==> config.mk <==
export PLATFORM = ihp-sg13g2
export DESIGN_NAME = mips_io_uart_tx_flat
export DESIGN_NICKNAME = d
export VERILOG_FILES = /design/src/rtl/mips_io_pkg.sv /design/src/rtl/mips_io_uart_tx_if.sv /design/src/rtl/io_word_fifo.sv /design/src/rtl/mips_io_uart_tx.sv /design/src/flat_wrapper.sv
export SDC_FILE = /design/constraint.sdc
export NUM_CORES = 1
export LEC_CHECK = 0
export BUFFER_PORTS_ARGS = -buffer_cell sg13g2_buf_2
export CAP_MARGIN = 20
export CORE_ASPECT_RATIO = 1.5
export CORE_MARGIN = 24
export CORE_UTILIZATION = 58
export CTS_CLUSTER_DIAMETER = 120
export DETAILED_ROUTE_END_ITERATION = 16
export GPL_ROUTABILITY_DRIVEN = 0
export GPL_TIMING_DRIVEN = 0
export PLACE_DENSITY = 0.81
export SLEW_MARGIN = 5
export SYNTH_ARGS = -nofsm -noshare
export SYNTH_HDL_FRONTEND = slang
export SYNTH_HIERARCHICAL = 1
export SYNTH_SLANG_ARGS = --single-unit
==> constraint.sdc <==
create_clock -name clk -period 2.7 [get_ports clk]
set_input_delay 0.81 -clock clk [delete_from_list [all_inputs] [get_ports clk]]
set_output_delay 0.81 -clock clk [all_outputs]
set_load 0.005 [all_outputs]
==> src/rtl/mips_io_pkg.sv <==
// mips_io_pkg: shared types for the memory-mapped UART transmitter.
// FSM state encoding, register offsets and status bit positions.
package mips_io_pkg;

  typedef enum logic [1:0] {
    S_IDLE  = 2'd0,
    S_START = 2'd1,
    S_DATA  = 2'd2,
    S_STOP  = 2'd3
  } tx_state_t;

  localparam logic [31:0] TX_DATA_OFS = 32'd0;
  localparam logic [31:0] TX_STAT_OFS = 32'd4;

  localparam int ST_NOTEMPTY = 0;
  localparam int ST_FULL     = 1;
  localparam int ST_IDLE     = 2;
  localparam int ST_OVF      = 3;

endpackage

==> src/rtl/mips_io_uart_tx_if.sv <==
// mips_io_uart_tx_if: MEM-stage data bus as seen by the UART.
// master = CPU side (strobes, address, store data); slave = device.
interface mips_io_uart_tx_if;

  logic        MemWrite;
  logic        MemRead;
  logic [31:0] Address;
  logic [31:0] WriteData;
  logic [31:0] ReadData;

  modport master (
    output MemWrite, MemRead, Address, WriteData,
    input  ReadData
  );

  modport slave (
    input  MemWrite, MemRead, Address, WriteData,
    output ReadData
  );

endinterface

==> src/rtl/io_word_fifo.sv <==
// io_word_fifo: word FIFO, pointers with an extra wrap bit.
// Ports: push/din in, pop/dout out, full/empty flags.
module io_word_fifo #(
  parameter int WIDTH = 32,
  parameter int DEPTH = 4
) (
  input  logic             clk,
  input  logic             rst_n,
  input  logic             push,
  input  logic             pop,
  input  logic [WIDTH-1:0] din,
  output logic [WIDTH-1:0] dout,
  output logic             full,
  output logic             empty
);

  localparam int AW = $clog2(DEPTH);
  localparam logic [AW:0] PTR_ONE = {{AW{1'b0}}, 1'b1};

  logic [WIDTH-1:0] mem [DEPTH];
  logic [AW:0]      wr_ptr;
  logic [AW:0]      rd_ptr;
  logic             do_push;
  logic             do_pop;

  assign empty = (wr_ptr == rd_ptr);
  assign full  = (wr_ptr[AW-1:0] == rd_ptr[AW-1:0]) &&
                 (wr_ptr[AW] != rd_ptr[AW]);
  assign dout  = mem[rd_ptr[AW-1:0]];

  // A pop frees a slot in the same cycle, so a push into
  // a full FIFO is still taken when a pop accompanies it.
  assign do_pop  = pop && !empty;
  assign do_push = push && (!full || do_pop);

  always_ff @(posedge clk) begin
    if (do_push) mem[wr_ptr[AW-1:0]] <= din;
  end

  always_ff @(posedge clk or negedge rst_n) begin
    if (!rst_n) begin
      wr_ptr <= '0;
      rd_ptr <= '0;
    end else begin
      if (do_push) wr_ptr <= wr_ptr + PTR_ONE;
      if (do_pop)  rd_ptr <= rd_ptr + PTR_ONE;
    end
  end

endmodule

==> src/rtl/mips_io_uart_tx.sv <==
// mips_io_uart_tx: store-fed 8N1 UART TX with word FIFO and status reg.
// Ports: clk, reset (async low), bus (slave), TxD, Full, Idle.
module mips_io_uart_tx
  import mips_io_pkg::*;
#(
  parameter logic [31:0] BASE_ADDR  = 32'h1001_0040,
  parameter int          BAUD_DIV   = 434,
  parameter int          FIFO_DEPTH = 4,
  parameter int          DATA_WIDTH = 32
) (
  input  logic              clk,
  input  logic              reset,
  mips_io_uart_tx_if.slave  bus,
  output logic              TxD,
  output logic              Full,
  output logic              Idle
);

  localparam int CW = $clog2(BAUD_DIV);
  localparam logic [CW-1:0] CNT_LAST = CW'(BAUD_DIV - 1);
  localparam logic [CW-1:0] CNT_ONE  = CW'(1);

  logic                  sel_data;
  logic                  sel_stat;
  logic                  pop;
  logic                  empty;
  logic [DATA_WIDTH-1:0] fifo_dout;
  logic [31:0]           rdata;
  logic                  ovf;
  logic                  bit_end;

  tx_state_t             state;
  logic [DATA_WIDTH-1:0] shift;
  logic [1:0]            byte_idx;
  logic [2:0]            bit_idx;
  logic [CW-1:0]         baud_cnt;
  logic                  txd_q;

  assign sel_data = bus.MemWrite &&
                    (bus.Address == BASE_ADDR + TX_DATA_OFS);
  assign sel_stat = bus.MemRead &&
                    (bus.Address == BASE_ADDR + TX_STAT_OFS);

  assign bit_end = (baud_cnt == '0);

  // Pop when idle, or at the end of the last stop bit of a word
  // so the next word follows with no idle gap.
  assign pop = !empty &&
               ((state == S_IDLE) ||
                (state == S_STOP && bit_end && byte_idx == 2'd3));

  io_word_fifo #(
    .WIDTH (DATA_WIDTH),
    .DEPTH (FIFO_DEPTH)
  ) u_fifo (
    .clk   (clk),
    .rst_n (reset),
    .push  (sel_data),
    .pop   (pop),
    .din   (bus.WriteData),
    .dout  (fifo_dout),
    .full  (Full),
    .empty (empty)
  );

  assign Idle = empty && (state == S_IDLE);
  assign TxD  = txd_q;

  always_comb begin
    rdata = '0;
    if (sel_stat) begin
      rdata[ST_NOTEMPTY] = !empty;
      rdata[ST_FULL]     = Full;
      rdata[ST_IDLE]     = Idle;
      rdata[ST_OVF]      = ovf;
    end
  end

  assign bus.ReadData = rdata;

  // A dropped word in the same cycle as a status read keeps ovf set.
  always_ff @(posedge clk or negedge reset) begin
    if (!reset) begin
      ovf <= 1'b0;
    end else if (sel_data && Full && !pop) begin
      ovf <= 1'b1;
    end else if (sel_stat) begin
      ovf <= 1'b0;
    end
  end

  // The word is shifted out from bit 0 upward; with little-endian
  // byte order that is exactly byte 0..3, each LSB first.
  always_ff @(posedge clk or negedge reset) begin
    if (!reset) begin
      state    <= S_IDLE;
      shift    <= '0;
      byte_idx <= '0;
      bit_idx  <= '0;
      baud_cnt <= '0;
      txd_q    <= 1'b1;
    end else begin
      unique case (state)
        S_IDLE: begin
          txd_q <= 1'b1;
          if (pop) begin
            shift    <= fifo_dout;
            byte_idx <= '0;
            baud_cnt <= CNT_LAST;
            txd_q    <= 1'b0;
            state    <= S_START;
          end
        end
        S_START: begin
          if (bit_end) begin
            bit_idx  <= '0;
            txd_q    <= shift[0];
            shift    <= shift >> 1;
            baud_cnt <= CNT_LAST;
            state    <= S_DATA;
          end else begin
            baud_cnt <= baud_cnt - CNT_ONE;
          end
        end
        S_DATA: begin
          if (bit_end) begin
            baud_cnt <= CNT_LAST;
            if (bit_idx == 3'd7) begin
              txd_q <= 1'b1;
              state <= S_STOP;
            end else begin
              bit_idx <= bit_idx + 3'd1;
              txd_q   <= shift[0];
              shift   <= shift >> 1;
            end
          end else begin
            baud_cnt <= baud_cnt - CNT_ONE;
          end
        end
        S_STOP: begin
          if (bit_end) begin
            baud_cnt <= CNT_LAST;
            if (byte_idx != 2'd3) begin
              byte_idx <= byte_idx + 2'd1;
              txd_q    <= 1'b0;
              state    <= S_START;
            end else if (pop) begin
              shift    <= fifo_dout;
              byte_idx <= '0;
              txd_q    <= 1'b0;
              state    <= S_START;
            end else begin
              state <= S_IDLE;
            end
          end else begin
            baud_cnt <= baud_cnt - CNT_ONE;
          end
        end
      endcase
    end
  end

endmodule

==> src/flat_wrapper.sv <==
// flat-port wrapper written by rule: the top's interface ports become plain ports
module mips_io_uart_tx_flat import mips_io_pkg::*;
#(
  parameter logic [31:0] BASE_ADDR  = 32'h1001_0040,
  parameter int          BAUD_DIV   = 434,
  parameter int          FIFO_DEPTH = 4,
  parameter int          DATA_WIDTH = 32
)
  (clk, reset, TxD, Full, Idle, bus_MemWrite, bus_MemRead, bus_Address, bus_WriteData, bus_ReadData);
  mips_io_uart_tx_if bus_i ();
  input  logic clk;
  input  logic reset;
  output logic TxD;
  output logic Full;
  output logic Idle;
  input wire logic [$bits(bus_i.MemWrite)-1:0] bus_MemWrite;
  input wire logic [$bits(bus_i.MemRead)-1:0] bus_MemRead;
  input wire logic [$bits(bus_i.Address)-1:0] bus_Address;
  input wire logic [$bits(bus_i.WriteData)-1:0] bus_WriteData;
  output wire logic [$bits(bus_i.ReadData)-1:0] bus_ReadData;
  assign bus_i.MemWrite = bus_MemWrite;
  assign bus_i.MemRead = bus_MemRead;
  assign bus_i.Address = bus_Address;
  assign bus_i.WriteData = bus_WriteData;
  assign bus_ReadData = bus_i.ReadData;
  mips_io_uart_tx #(.BASE_ADDR(BASE_ADDR), .BAUD_DIV(BAUD_DIV), .FIFO_DEPTH(FIFO_DEPTH), .DATA_WIDTH(DATA_WIDTH)) u_core (.clk(clk), .reset(reset), .bus(bus_i), .TxD(TxD), .Full(Full), .Idle(Idle));
endmodule
==> summary.txt, run 1 <==
STA
  • Crit path time final: 2.56 ns
  • Fmax achieved: 0.390 GHz
  • Final hold violations: 0
  • Pins over their fanout limit: 1
  • Setup violation total in the final timing report: 0
  • Worst clock skew: 0.0170 ns
  • RSZ-0062 raised after global routing: false
  • Fin Setup TNS: 0 ns
  • Headroom to the max-slew limit: 80.1%
  • Total count of max-transition violations in the final report: 0
  • Slew at the pin closest to its max-slew limit: 0.498 ns
  • Fin crit share: 95.0%
  • Final worst-path setup slack: 0.135 ns

Die
  • Initial cell density of the core: 59.4%
  • Die H: 253 µm
  • Die W: 185 µm
  • Number of primary I/O pins: 103
  • CORE AREA: 27,400 µm²
  • Number of core rows: 53
  • Die Outline Area: 46,800 µm²
  • TAP cells: 0

Pwr
  • Cell-internal power: 5.49 mW
  • Overall Power: 6.41 mW
  • Largest vdd supply drop: 5.00 mV
  • Register share of total power: 57.5%
  • Psw: 0.924 mW
  • Proportion of power drawn by combinational gates: 1.5%
  • Power density of the placed cells: 321 nW/µm²
  • Clock group share of total power: 40.9%
  • Switching share of power: 14.4%
  • Static power due to leakage: 622 nW

Logic synthesis
  • Register bit total from synthesis: 184
  • Compound-gate portion of the synthesized area: 2.29%
  • Synth Area per Inst: 26.1 µm²
  • Dominant synthesized flop cell: dfrbpq_1
  • Area fraction in and, or, nand and nor cells after synthesis: 4.71%
  • Post-Synthesis Cells: 623
  • Mapped cell area: 16,300 µm²
  • Syn. warnings: 5
  • Multiplexer share of the synthesized area: 28.9%
  • Xor/xnor cell area share of the yosys netlist: 1.07%
  • Sequential area share after synthesis: 55.3%
  • Main combinational cell family by area after synthesis: multiplexers
  • Yosys cell types: 32

Global route
  • Pin count of the biggest net entering global routing: 17
  • Aggregate global-route resource usage: 8.52%
  • Number of antenna violations at the first check in global routing: 0
  • Via count of the first global-routing pass: 6,197
  • Total congestion overflow: 0
  • First-pass GRT wire length: 45,500 µm

Critical path
  • Crit path kind: input port to output port
  • Crit path cell chain: buf_2 -> nor4_1 -> nand4_1 -> nor4_2 -> buf_2 -> and2_1 -> buf_2
  • Most prevalent standard cell on the critical path: buf_2
  • Cell family with most CP delay: simple AND/OR/NAND/NOR gates
  • Worst Path Max Fanout: 5
  • Max incr delay on CP: 0.25 ns
  • Critical path startpoint category: input port
  • Crit-path slowest cell: nand4_1
  • Arr. time, crit path: 1.75 ns
  • Buffers plus inverters on the worst setup path: 3
  • Req. time, crit path: 1.89 ns
  • Endpoint kind of the worst setup timing path: output port

Clocking
  • Clock slew at reported path FFs: 0.03 ns
  • Clock Tree Root: buf_8
  • Clock tree from TritonCTS: done
  • Later-pin clock latency in the skew report: 0.38 ns
  • Clock net sink count: 184
  • Hold Buf Count CTS: 0
  • TritonCTS buffer count: 49
  • CTS max path bufs: 3
  • H-tree depth: 5

Final layout
  • Final Net Count: 1,015
  • Util after Layout: 72.9%
  • Number of antenna repair diodes: 0
  • Post-Layout Inst Area: 20,000 µm²
  • Share of final-layout standard cells stronger than drive strength 1: 17.3%
  • Total of fill cells in the finished design: 1,107
  • Layout Area Growth over Synthesis: 22.7%

Run status
  • Violations in the final reports: fanout limit
  • Outcome: finished with violations

Routing
  • First-pass iteration count of the detailed router: 4
  • Number of nets with antenna violations after detailed routing: 0
  • Final routed wire length divided by cell count: 31.2 µm
  • Final Routed Wirelength: 29,700 µm
  • Starting DRC count in detailed routing: 217
  • Final routed DRC violation total: 0
  • Vias per cell: 6.02
  • Detailed-route via count: 5,739

Placement
  • DP Area: 18,400 µm²
  • Hpwl dp: 22,200 µm
  • Number of input and output port buffers inserted: 74
  • Place WS: -0.239 ns

Flow run
  • Number of maximum-capacitance constraint violations: 0

Hold path
  • Worst min path class: flip-flop to flip-flop
[power by group through the flow]
stage / combinational [mW] / sequential, mW / clock [mW]
global placement: 0.0816 / 3.72 / 0
floorplan: 0.0309 / 3.72 / 0
CTS: 0.0910 / 3.69 / 2.64
finish: 0.0990 / 3.69 / 2.63
detailed placement: 0.0906 / 3.72 / 0
global route: 0.112 / 3.69 / 2.76
[per-stage QoR]
stage | cells | hold slack, ns
after floorplan | 777 | 0.264
after global placement | 851 | 0.277
after detailed placement | 890 | 0.280
after CTS | 948 | 0.284
after global routing | 953 | 0.298
final | 953 | 0.286
[cell families after synthesis]
group,Yosys count
compound gates,38
xor+xnor,12
buf+inv,79
flops,184
mux,224
other cells,2
simple gates,84
[routing by layer]
layer / track usage (%) / routed length, µm / up-vias
Metal4: 0 / 529 / 0
Metal5: 0 / 0 / -
Metal3: 12.3 / 12300 / 99
Metal2: 22.9 / 16900 / 2722
Metal1: - / - / 2918
[area by class of cell]
class	instances	area [µm²]	share of cell area, %
clock inverter	8	43.5	0.218
inverter	14	78.0	0.390
sequential	184	9010	45.1
clock buffer	49	1500	7.53
timing repair buffer	119	1010	5.06
buffer	65	1160	5.78
multi-input combinational	358	6050	30.3
tie	156	1130	5.67
[sequential cells by signal (all words and copies together) (netlist names)]
| name | flops |
|---|---|
| u_core/u_fifo/mem | 128 |
| u_core/shift | 32 |
| u_core/baud_cnt | 9 |
| u_core/bit_idx | 3 |
| u_core/u_fifo/rd_ptr | 3 |
| u_core/u_fifo/wr_ptr | 3 |
| u_core/byte_idx | 2 |
| u_core/state | 2 |
| u_core/TxD | 1 |
| u_core/ovf | 1 |
[cells in the mapped netlist, types with 9 or more instances]
library cell,instances,area share (%)
mux2_1,188,21
buf_16,13,3.6
xnor2_1,9,0.80
o21ai_1,22,1.2
buf_8,9,1.3
inv_1,14,0.47
dfrbpq_1,184,55
mux4_1,32,7.5
nor2_1,15,0.67
buf_1,35,1.6
nand2_1,18,0.80
[worst register-to-register path: stages, from the launching register on]
cell,delay (ns)
dfrbpq_1,0.21
buf_16,0.09
buf_4,0.13
xnor2_1,0.14
nand3b_1,0.10
inv_2,0.08
inv_1,0.12
nand3_1,0.10
o21ai_1,0.11
buf_2,0.13
inv_1,0.05
nand4_1,0.05
buf_4,0.12
and4_1,0.19
buf_8,0.11
buf_16,0.08
buf_1,0.26
mux2_1,0.24
[placed cells by master (no fill, tap or decap), drive strengths merged, types with 15 or more instances in the layout]
master  netlist  final
buf          65    233
mux2        192    192
dfrbpq      184    184
tiehi         1    128
mux4         32     32
tielo         1     28
o21ai        22     22
inv          14     22
nand2        18     18
nor2         15     15
[path summary, 6_finish.rpt]
kind                                                      from                                   to  slack, ns  depth (start not counted)
setup / recovery                               bus_Address[26]                      bus_ReadData[0]       0.14                          7
hold / removal             u_core/u_fifo/wr_ptr[2]$_DFFE_PN0P_  u_core/u_fifo/wr_ptr[2]$_DFFE_PN0P_       0.29                          1
setup reg to reg           u_core/u_fifo/rd_ptr[0]$_DFFE_PN0P_   u_core/u_fifo/mem[3][23]$_DFFE_PP_       0.28                         17
hold reg to reg            u_core/u_fifo/wr_ptr[2]$_DFFE_PN0P_  u_core/u_fifo/wr_ptr[2]$_DFFE_PN0P_       0.29                          1
max in group asynchronous                                reset         u_core/shift[15]$_DFFE_PN0P_       1.26                          4
min in group asynchronous                                reset  u_core/u_fifo/wr_ptr[2]$_DFFE_PN0P_       0.85                          2
[timing repair]
item / CTS / global route
resized for setup: 2 / 4
pin swaps: 0 / 3
endpoints found under the setup margin: 101 / 101
setup buffers: 1 / 5
No activity file was read; power rests on OpenSTA's default activity.
==> run 2: changes to the inputs <==
==> constraint.sdc (replaced) <==
create_clock -name clk -period 2.7 [get_ports clk]
set_input_delay 0 -clock clk [delete_from_list [all_inputs] [get_ports clk]]
set_output_delay 0 -clock clk [all_outputs]
set_load 0.005 [all_outputs]
==> run 2 against run 1 <==
Clock skew barely moved. Register-to-register slack got worse by 0.09 ns. Via count grew 2.2%. Worst hold slack worse by 0.27 ns. Die area stayed put. First-iteration DRC count is 10% higher. Flip-flop and latch count is the same. Clock power hardly changed. Core utilization up 1.8 points. The run still ends with fanout limit unresolved. Clock-buffer cell count is the same. Final cell count increased by 3.0%.
==> summary.txt, run 2 (synthesis results as in run 1) <==
Run status
  • Outcome: finished with violations
  • Violations in the final reports: fanout limit

Routing
  • Top routing layer in use: Metal4
  • Final Routed Wirelength: 29,800 µm
  • Vias per cell: 5.97
  • Wire length on Metal2: 16,900 µm
  • Starting DRC count in detailed routing: 239
  • Metal4 WL post-DR: 572 µm
  • Detailed-route via count: 5,864
  • Final routed DRC violation total: 0
  • Wire length on Metal3: 12,300 µm
  • Final routed wire length divided by cell count: 30.3 µm
  • First-pass iteration count of the detailed router: 4
  • Number of nets with antenna violations after detailed routing: 0

Global route
  • Number of antenna violations at the first check in global routing: 0
  • First-pass GRT wire length: 46,000 µm
  • Pin count of the biggest net entering global routing: 17
  • Aggregate global-route resource usage: 8.58%
  • Via count of the first global-routing pass: 6,356
  • Total congestion overflow: 0

Placement
  • Place WS: -0.119 ns
  • Hpwl dp: 22,200 µm
  • Number of input and output port buffers inserted: 74
  • DP Cell Count: 890
  • DP Area: 18,400 µm²

Clocking
  • Clock Tree Root: buf_8
  • TritonCTS buffer count: 49
  • CTS max path bufs: 3
  • Clock tree from TritonCTS: done
  • Clock slew at reported path FFs: 0.03 ns
  • Clock net sink count: 184
  • H-tree depth: 5
  • Later-pin clock latency in the skew report: 0.38 ns

STA
  • RSZ-0062 raised after global routing: false
  • Fin crit share: 92.9%
  • Crit path time final: 2.51 ns
  • Worst clock skew: 0.0169 ns
  • Slew at the pin closest to its max-slew limit: 0.614 ns
  • Pins over their fanout limit: 1
  • Final hold violations: 0
  • Total count of max-transition violations in the final report: 0
  • Headroom to the max-slew limit: 75.5%
  • Setup violation total in the final timing report: 0
  • Fmax achieved: 0.399 GHz
  • Hold slack: 0.0205 ns
  • Fin Setup TNS: 0 ns
  • Final worst-path setup slack: 0.193 ns

Critical path
  • Critical path startpoint category: flip-flop
  • Internal reg-to-reg setup slack: 0.19 ns
  • Crit path kind: flip-flop to flip-flop
  • Arr. time, crit path: 2.76 ns
  • Req. time, crit path: 2.95 ns
  • Endpoint kind of the worst setup timing path: flip-flop
  • Worst Path Max Fanout: 8
  • FF-to-FF path depth: 16

Final layout
  • Combined flip-flop and latch cell area: 9010 µm²
  • Final non-filler cell total: 982
  • Share of final-layout standard cells stronger than drive strength 1: 16.6%
  • Commonest non-fill, non-tap cell in the layout: mux2_1
  • Most used cells in the layout excluding fill and tap cells: 188 x mux2_1, 184 x dfrbpq_1, 128 x tiehi
  • Final Net Count: 1,044
  • Combined area of the multi-input logic cells: 6030 µm²
  • Number of antenna repair diodes: 0
  • Max reg flops: 128
  • Layout Area Growth over Synthesis: 25.7%
  • Total of fill cells in the finished design: 1,059
  • Post-Layout Inst Area: 20,500 µm²

Pwr
  • Largest vdd supply drop: 6.06 mV
  • Static power due to leakage: 605 nW
  • Power density of the placed cells: 315 nW/µm²

Die
  • CORE AREA: 27,400 µm²
  • Initial cell density of the core: 59.4%
  • Number of core rows: 53
  • Die Outline Area: 46,800 µm²
  • Die W: 185 µm
  • Number of primary I/O pins: 103
  • Die H: 253 µm
  • TAP cells: 0

Hold path
  • Instance count along the most critical hold path: 5
  • Worst min path class: input port to flip-flop

Flow run
  • Number of maximum-capacitance constraint violations: 0
run 2: cell types whose count changed in the layout (fill, tap and decap cells not counted), moves of 2 or more:
cell	before	now
nor4_2	3	1
nor4_1	6	8
buf_2	80	82
buf_1	76	71
dlygate4sd3_1	0	33
run 2: worst max-delay path, stage by stage, from the launching register on:
cell and delay [ns]:
dfrbpq_1 0.21, buf_16 0.09, buf_2 0.17, xnor2_1 0.17, nand3b_1 0.10, inv_1 0.11
inv_1 0.13, nand3_1 0.10, o21ai_1 0.19, inv_1 0.07, nand4_1 0.05, buf_4 0.12
and4_1 0.18, buf_8 0.11, buf_16 0.08, buf_1 0.27, mux2_1 0.24
run 2: per-layer routing:
layer / vias up / GRT usage (%)
Metal1: 2976 / -
Metal4: 0 / 0.0754
Metal2: 2776 / 22.9
Metal3: 112 / 12.4
Metal5: - / 0
run 2: final cells by class:
cell class                 instances  area share [%]
buffer                            65            5.65
clock buffer                      49            7.35
clock inverter                     8           0.213
inverter                          14           0.372
multi-input combinational        358            29.4
sequential                       184            44.0
tie                              156            5.53
timing repair buffer             148            7.41
run 2: final timing paths:
check	start	end
setup / recovery	u_core/u_fifo/rd_ptr[0]$_DFFE_PN0P_	u_core/u_fifo/mem[1][15]$_DFFE_PP_
hold / removal	bus_Address[2]	u_core/ovf$_DFFE_PN0P_
setup reg to reg	u_core/u_fifo/rd_ptr[0]$_DFFE_PN0P_	u_core/u_fifo/mem[1][15]$_DFFE_PP_
hold reg to reg	u_core/u_fifo/wr_ptr[2]$_DFFE_PN0P_	u_core/u_fifo/wr_ptr[2]$_DFFE_PN0P_
max in group asynchronous	reset	u_core/shift[15]$_DFFE_PN0P_
min in group asynchronous	reset	u_core/u_fifo/wr_ptr[2]$_DFFE_PN0P_
run 2: stage by stage:
| stage | util [%] | power [mW] |
|---|---|---|
| floorplan | - | 3.75 |
| global placement | 66.0 | 3.80 |
| detailed placement | 67.0 | 3.81 |
| CTS | 74.6 | 6.45 |
| global route | 74.7 | 6.59 |
| finish | 74.7 | 6.45 |
run 2: timing repair:
item	in CTS	in global routing
setup buffers	1	1
resized for setup	2	3
hold buffers	33	0
setup endpoints to repair	96	77
pin swaps	1	0
endpoints found under the hold margin	129	0
run 2: where the power goes:
group / switching (mW) / internal (mW)
clock: 0.861 / 1.77
sequential: 0.00000249 / 3.69
combinational: 0.0696 / 0.0593
total: 0.930 / 5.52
==> run 3: changes to the inputs <==
--- a/config.mk
+++ b/config.mk
@@ -7,16 +7,14 @@
 export LEC_CHECK = 0
 export BUFFER_PORTS_ARGS = -buffer_cell sg13g2_buf_2
 export CAP_MARGIN = 20
-export CORE_ASPECT_RATIO = 1.5
 export CORE_MARGIN = 24
 export CORE_UTILIZATION = 58
 export CTS_CLUSTER_DIAMETER = 120
 export DETAILED_ROUTE_END_ITERATION = 16
-export GPL_ROUTABILITY_DRIVEN = 0
+export GPL_ROUTABILITY_DRIVEN = 1
 export GPL_TIMING_DRIVEN = 0
-export PLACE_DENSITY = 0.81
+export PLACE_DENSITY = 0.82
 export SLEW_MARGIN = 5
 export SYNTH_ARGS = -nofsm -noshare
 export SYNTH_HDL_FRONTEND = slang
-export SYNTH_HIERARCHICAL = 1
 export SYNTH_SLANG_ARGS = --single-unit
==> run 3 against run 2 <==
The run still ends with fanout limit unresolved. Fmax is 6.6% higher. Sequential power hardly changed. Combinational power is 4% higher. Setup slack better by 0.16 ns. Sequential share of layout area is 1.0 points higher. Cell area is 2.3% lower. Global-route usage is 0.14 points lower. Wire length is 5.3% lower. First-iteration DRC count is 10% higher. Clock power hardly changed. Die area is 3.0% lower.
==> summary.txt, run 3 <==
Placement
  • Final GP Congestion: 0.532
  • Number of input and output port buffers inserted: 74
  • DP Cell Count: 891
  • Place WS: 0.364 ns
  • Hpwl dp: 21,400 µm

Pwr
  • Proportion of power drawn by combinational gates: 2.1%
  • Psw: 0.912 mW
  • Cell-internal power: 5.50 mW
  • Switching share of power: 14.2%
  • Static power due to leakage: 579 nW
  • Register share of total power: 57.3%
  • Clock group share of total power: 40.6%
  • Largest vdd supply drop: 4.07 mV
  • Power density of the placed cells: 321 nW/µm²

Critical path
  • Req. time, crit path: 2.94 ns
  • FF-to-FF End: u_core.u_fifo.mem[0][2]$_DFFE_PP_
  • Internal reg-to-reg setup slack: 0.35 ns
  • Crit path kind: flip-flop to flip-flop
  • Worst Path Max Fanout: 8
  • Startpoint of the most critical register-to-register path: u_core.u_fifo.rd_ptr[0]$_DFFE_PN0P_
  • FF-to-FF path depth: 10
  • Critical path startpoint category: flip-flop
  • Endpoint kind of the worst setup timing path: flip-flop
  • Arr. time, crit path: 2.60 ns

Run status
  • Violations in the final reports: fanout limit
  • Outcome: finished with violations

STA
  • Worst clock skew: 0.00677 ns
  • Pins over their fanout limit: 1
  • Slew at the pin closest to its max-slew limit: 0.564 ns
  • Crit path time final: 2.35 ns
  • Fin crit share: 87.1%
  • Fmax achieved: 0.425 GHz
  • Final hold violations: 0
  • Fin Setup TNS: 0 ns
  • RSZ-0062 raised after global routing: false
  • Setup violation total in the final timing report: 0
  • Final worst-path setup slack: 0.348 ns
  • Headroom to the max-slew limit: 77.5%
  • Total count of max-transition violations in the final report: 0

Die
  • Number of core rows: 43
  • Number of primary I/O pins: 103
  • Die Outline Area: 45,400 µm²
  • Initial cell density of the core: 59.1%
  • CORE AREA: 26,800 µm²
  • TAP cells: 0
  • Die H: 213 µm
  • Die W: 213 µm

Final layout
  • Final Net Count: 1,046
  • Share of final-layout standard cells stronger than drive strength 1: 15.7%
  • Commonest non-fill, non-tap cell in the layout: mux2_1
  • Combined area of the multi-input logic cells: 6100 µm²
  • Total of fill cells in the finished design: 1,025
  • Combined flip-flop and latch cell area: 9010 µm²
  • Max reg flops: 128
  • Final non-filler cell total: 984
  • Layout Area Growth over Synthesis: 26.5%
  • Most used cells in the layout excluding fill and tap cells: 188 x mux2_1, 184 x dfrbpq_1, 128 x tiehi
  • Number of antenna repair diodes: 0

Logic synthesis
  • Mapped cell area: 15,800 µm²
  • Synth Area per Inst: 25.3 µm²
  • Proportion of netlist area held by the largest area contributor: 57.0%
  • Syn. warnings: 1
  • Sequential area share after synthesis: 57.0%
  • Register bit total from synthesis: 184
  • Most area-hungry cell type in the Yosys netlist: dfrbpq_1
  • Most frequent cell after synthesis: mux2_1
  • Dominant synthesized flop cell: dfrbpq_1
  • Synth cell count leaders: 188 x mux2_1, 184 x dfrbpq_1, 44 x buf_1
  • Yosys cell types: 33
  • Post-Synthesis Cells: 626
  • Cell types with the largest area share after synthesis: dfrbpq_1 57%, mux2_1 22%, mux4_1 7.7%

Global route
  • Number of antenna violations at the first check in global routing: 0
  • First-pass GRT wire length: 44,100 µm
  • Via count of the first global-routing pass: 6,162
  • Pin count of the biggest net entering global routing: 17
  • Aggregate global-route resource usage: 8.44%
  • Total congestion overflow: 0

Routing
  • Wire length on Metal2: 15,900 µm
  • Final routed DRC violation total: 0
  • Vias per cell: 5.80
  • Starting DRC count in detailed routing: 264
  • Metal4 WL post-DR: 624 µm
  • Number of nets with antenna violations after detailed routing: 0
  • Final Routed Wirelength: 28,200 µm
  • Detailed-route via count: 5,705
  • Wire length on Metal3: 11,700 µm
  • First-pass iteration count of the detailed router: 4
  • Top routing layer in use: Metal5
  • Final routed wire length divided by cell count: 28.7 µm

Clocking
  • H-tree depth: 5
  • Clock tree from TritonCTS: done
  • Number of buffers inserted by post-CTS setup repair: 0
  • Post-cts resize count: 0
  • Hold Buf Count CTS: 35
  • TritonCTS buffer count: 49
  • Clock slew at reported path FFs: 0.03 ns
  • Clock Tree Root: buf_8
  • CTS max path bufs: 3
  • Later-pin clock latency in the skew report: 0.37 ns
  • Clock net sink count: 184

Hold path
  • Endpoint, Worst Hold: u_core.ovf$_DFFE_PN0P_
  • Worst min path class: input port to flip-flop
  • Hold path startpoint: bus_Address[28]
  • Instance count along the most critical hold path: 5

Flow run
  • Number of maximum-capacitance constraint violations: 0
==> run 3: metrics by stage <==
stage	util (%)	cell area [µm²]	hold slack, ns	power [mW]
2_1_floorplan	-	16900	0.0970	3.74
3_3_place_gp	65.8	17600	0.214	3.79
3_5_place_dp	66.8	17900	0.217	3.80
4_1_cts	74.7	20000	0.00140	6.43
5_1_grt	74.7	20000	0.0478	6.59
6_report	74.7	20000	0.0475	6.41
==> run 3: cell type report <==
type,instances,area share [%]
flip-flops and latches,184,45.1
multi-input cells,364,30.5
plain buffers,66,3.11
clock inverters,8,0.218
clock buffers,49,7.52
inverters,10,0.272
tie cells,156,5.66
repair buffers,147,7.64
==> run 3: kinds of logic after synthesis <==
kind of cell	count (synthesis)	synth area share (%)
buffers and inverters	76	4.28
AO/OA/AOI/OAI	42	2.61
multiplexers	222	29.5
XOR/XNOR	10	0.918
flip-flops	184	57.0
AND/OR/NAND/NOR	90	5.54
other	2	0.0918
==> run 3: how the worst max path moves through the flow <==
stage                                         from                                  to  slack (ns)  cells after the start
6_report       u_core.u_fifo.rd_ptr[0]$_DFFE_PN0P_   u_core.u_fifo.mem[0][2]$_DFFE_PP_        0.35                     10
5_1_grt        u_core.u_fifo.rd_ptr[0]$_DFFE_PN0P_   u_core.u_fifo.mem[0][2]$_DFFE_PP_        0.18                     10
4_1_cts        u_core.u_fifo.rd_ptr[0]$_DFFE_PN0P_  u_core.u_fifo.mem[0][10]$_DFFE_PP_        0.36                     10
3_5_place_dp   u_core.u_fifo.rd_ptr[0]$_DFFE_PN0P_   u_core.u_fifo.mem[0][2]$_DFFE_PP_        0.36                     10
3_3_place_gp        u_core.baud_cnt[0]$_DFFE_PN0P_   u_core.u_fifo.mem[0][5]$_DFFE_PP_        0.88                      7
2_1_floorplan       u_core.baud_cnt[0]$_DFFE_PN0P_  u_core.u_fifo.mem[0][10]$_DFFE_PP_        1.14                      7
==> run 3: power by group through the flow <==
stage	logic (mW)	registers, mW	clock network [mW]
final	0.134	3.67	2.61
after CTS	0.125	3.67	2.64
after detailed placement	0.0922	3.71	0
after global routing	0.149	3.67	2.77
after global placement	0.0840	3.71	0
after floorplan	0.0321	3.71	0
==> run 3: layer usage <==
layer | global-route usage [%] | up-vias
Metal1 | - | 2982
Metal2 | 22.1 | 2630
Metal4 | 0.253 | 4
Metal3 | 12.5 | 89
Metal5 | 0 | -
==> run 3: worst max-delay path, cell delays in order (launching register included) <==
cell and delay, ns:
dfrbpq_1 0.18, buf_4 0.10, buf_1 0.29, xnor2_1 0.17, and3_1 0.11, buf_1 0.11
and3_2 0.13, nor4_2 0.44, buf_8 0.20, buf_1 0.26, mux2_1 0.23
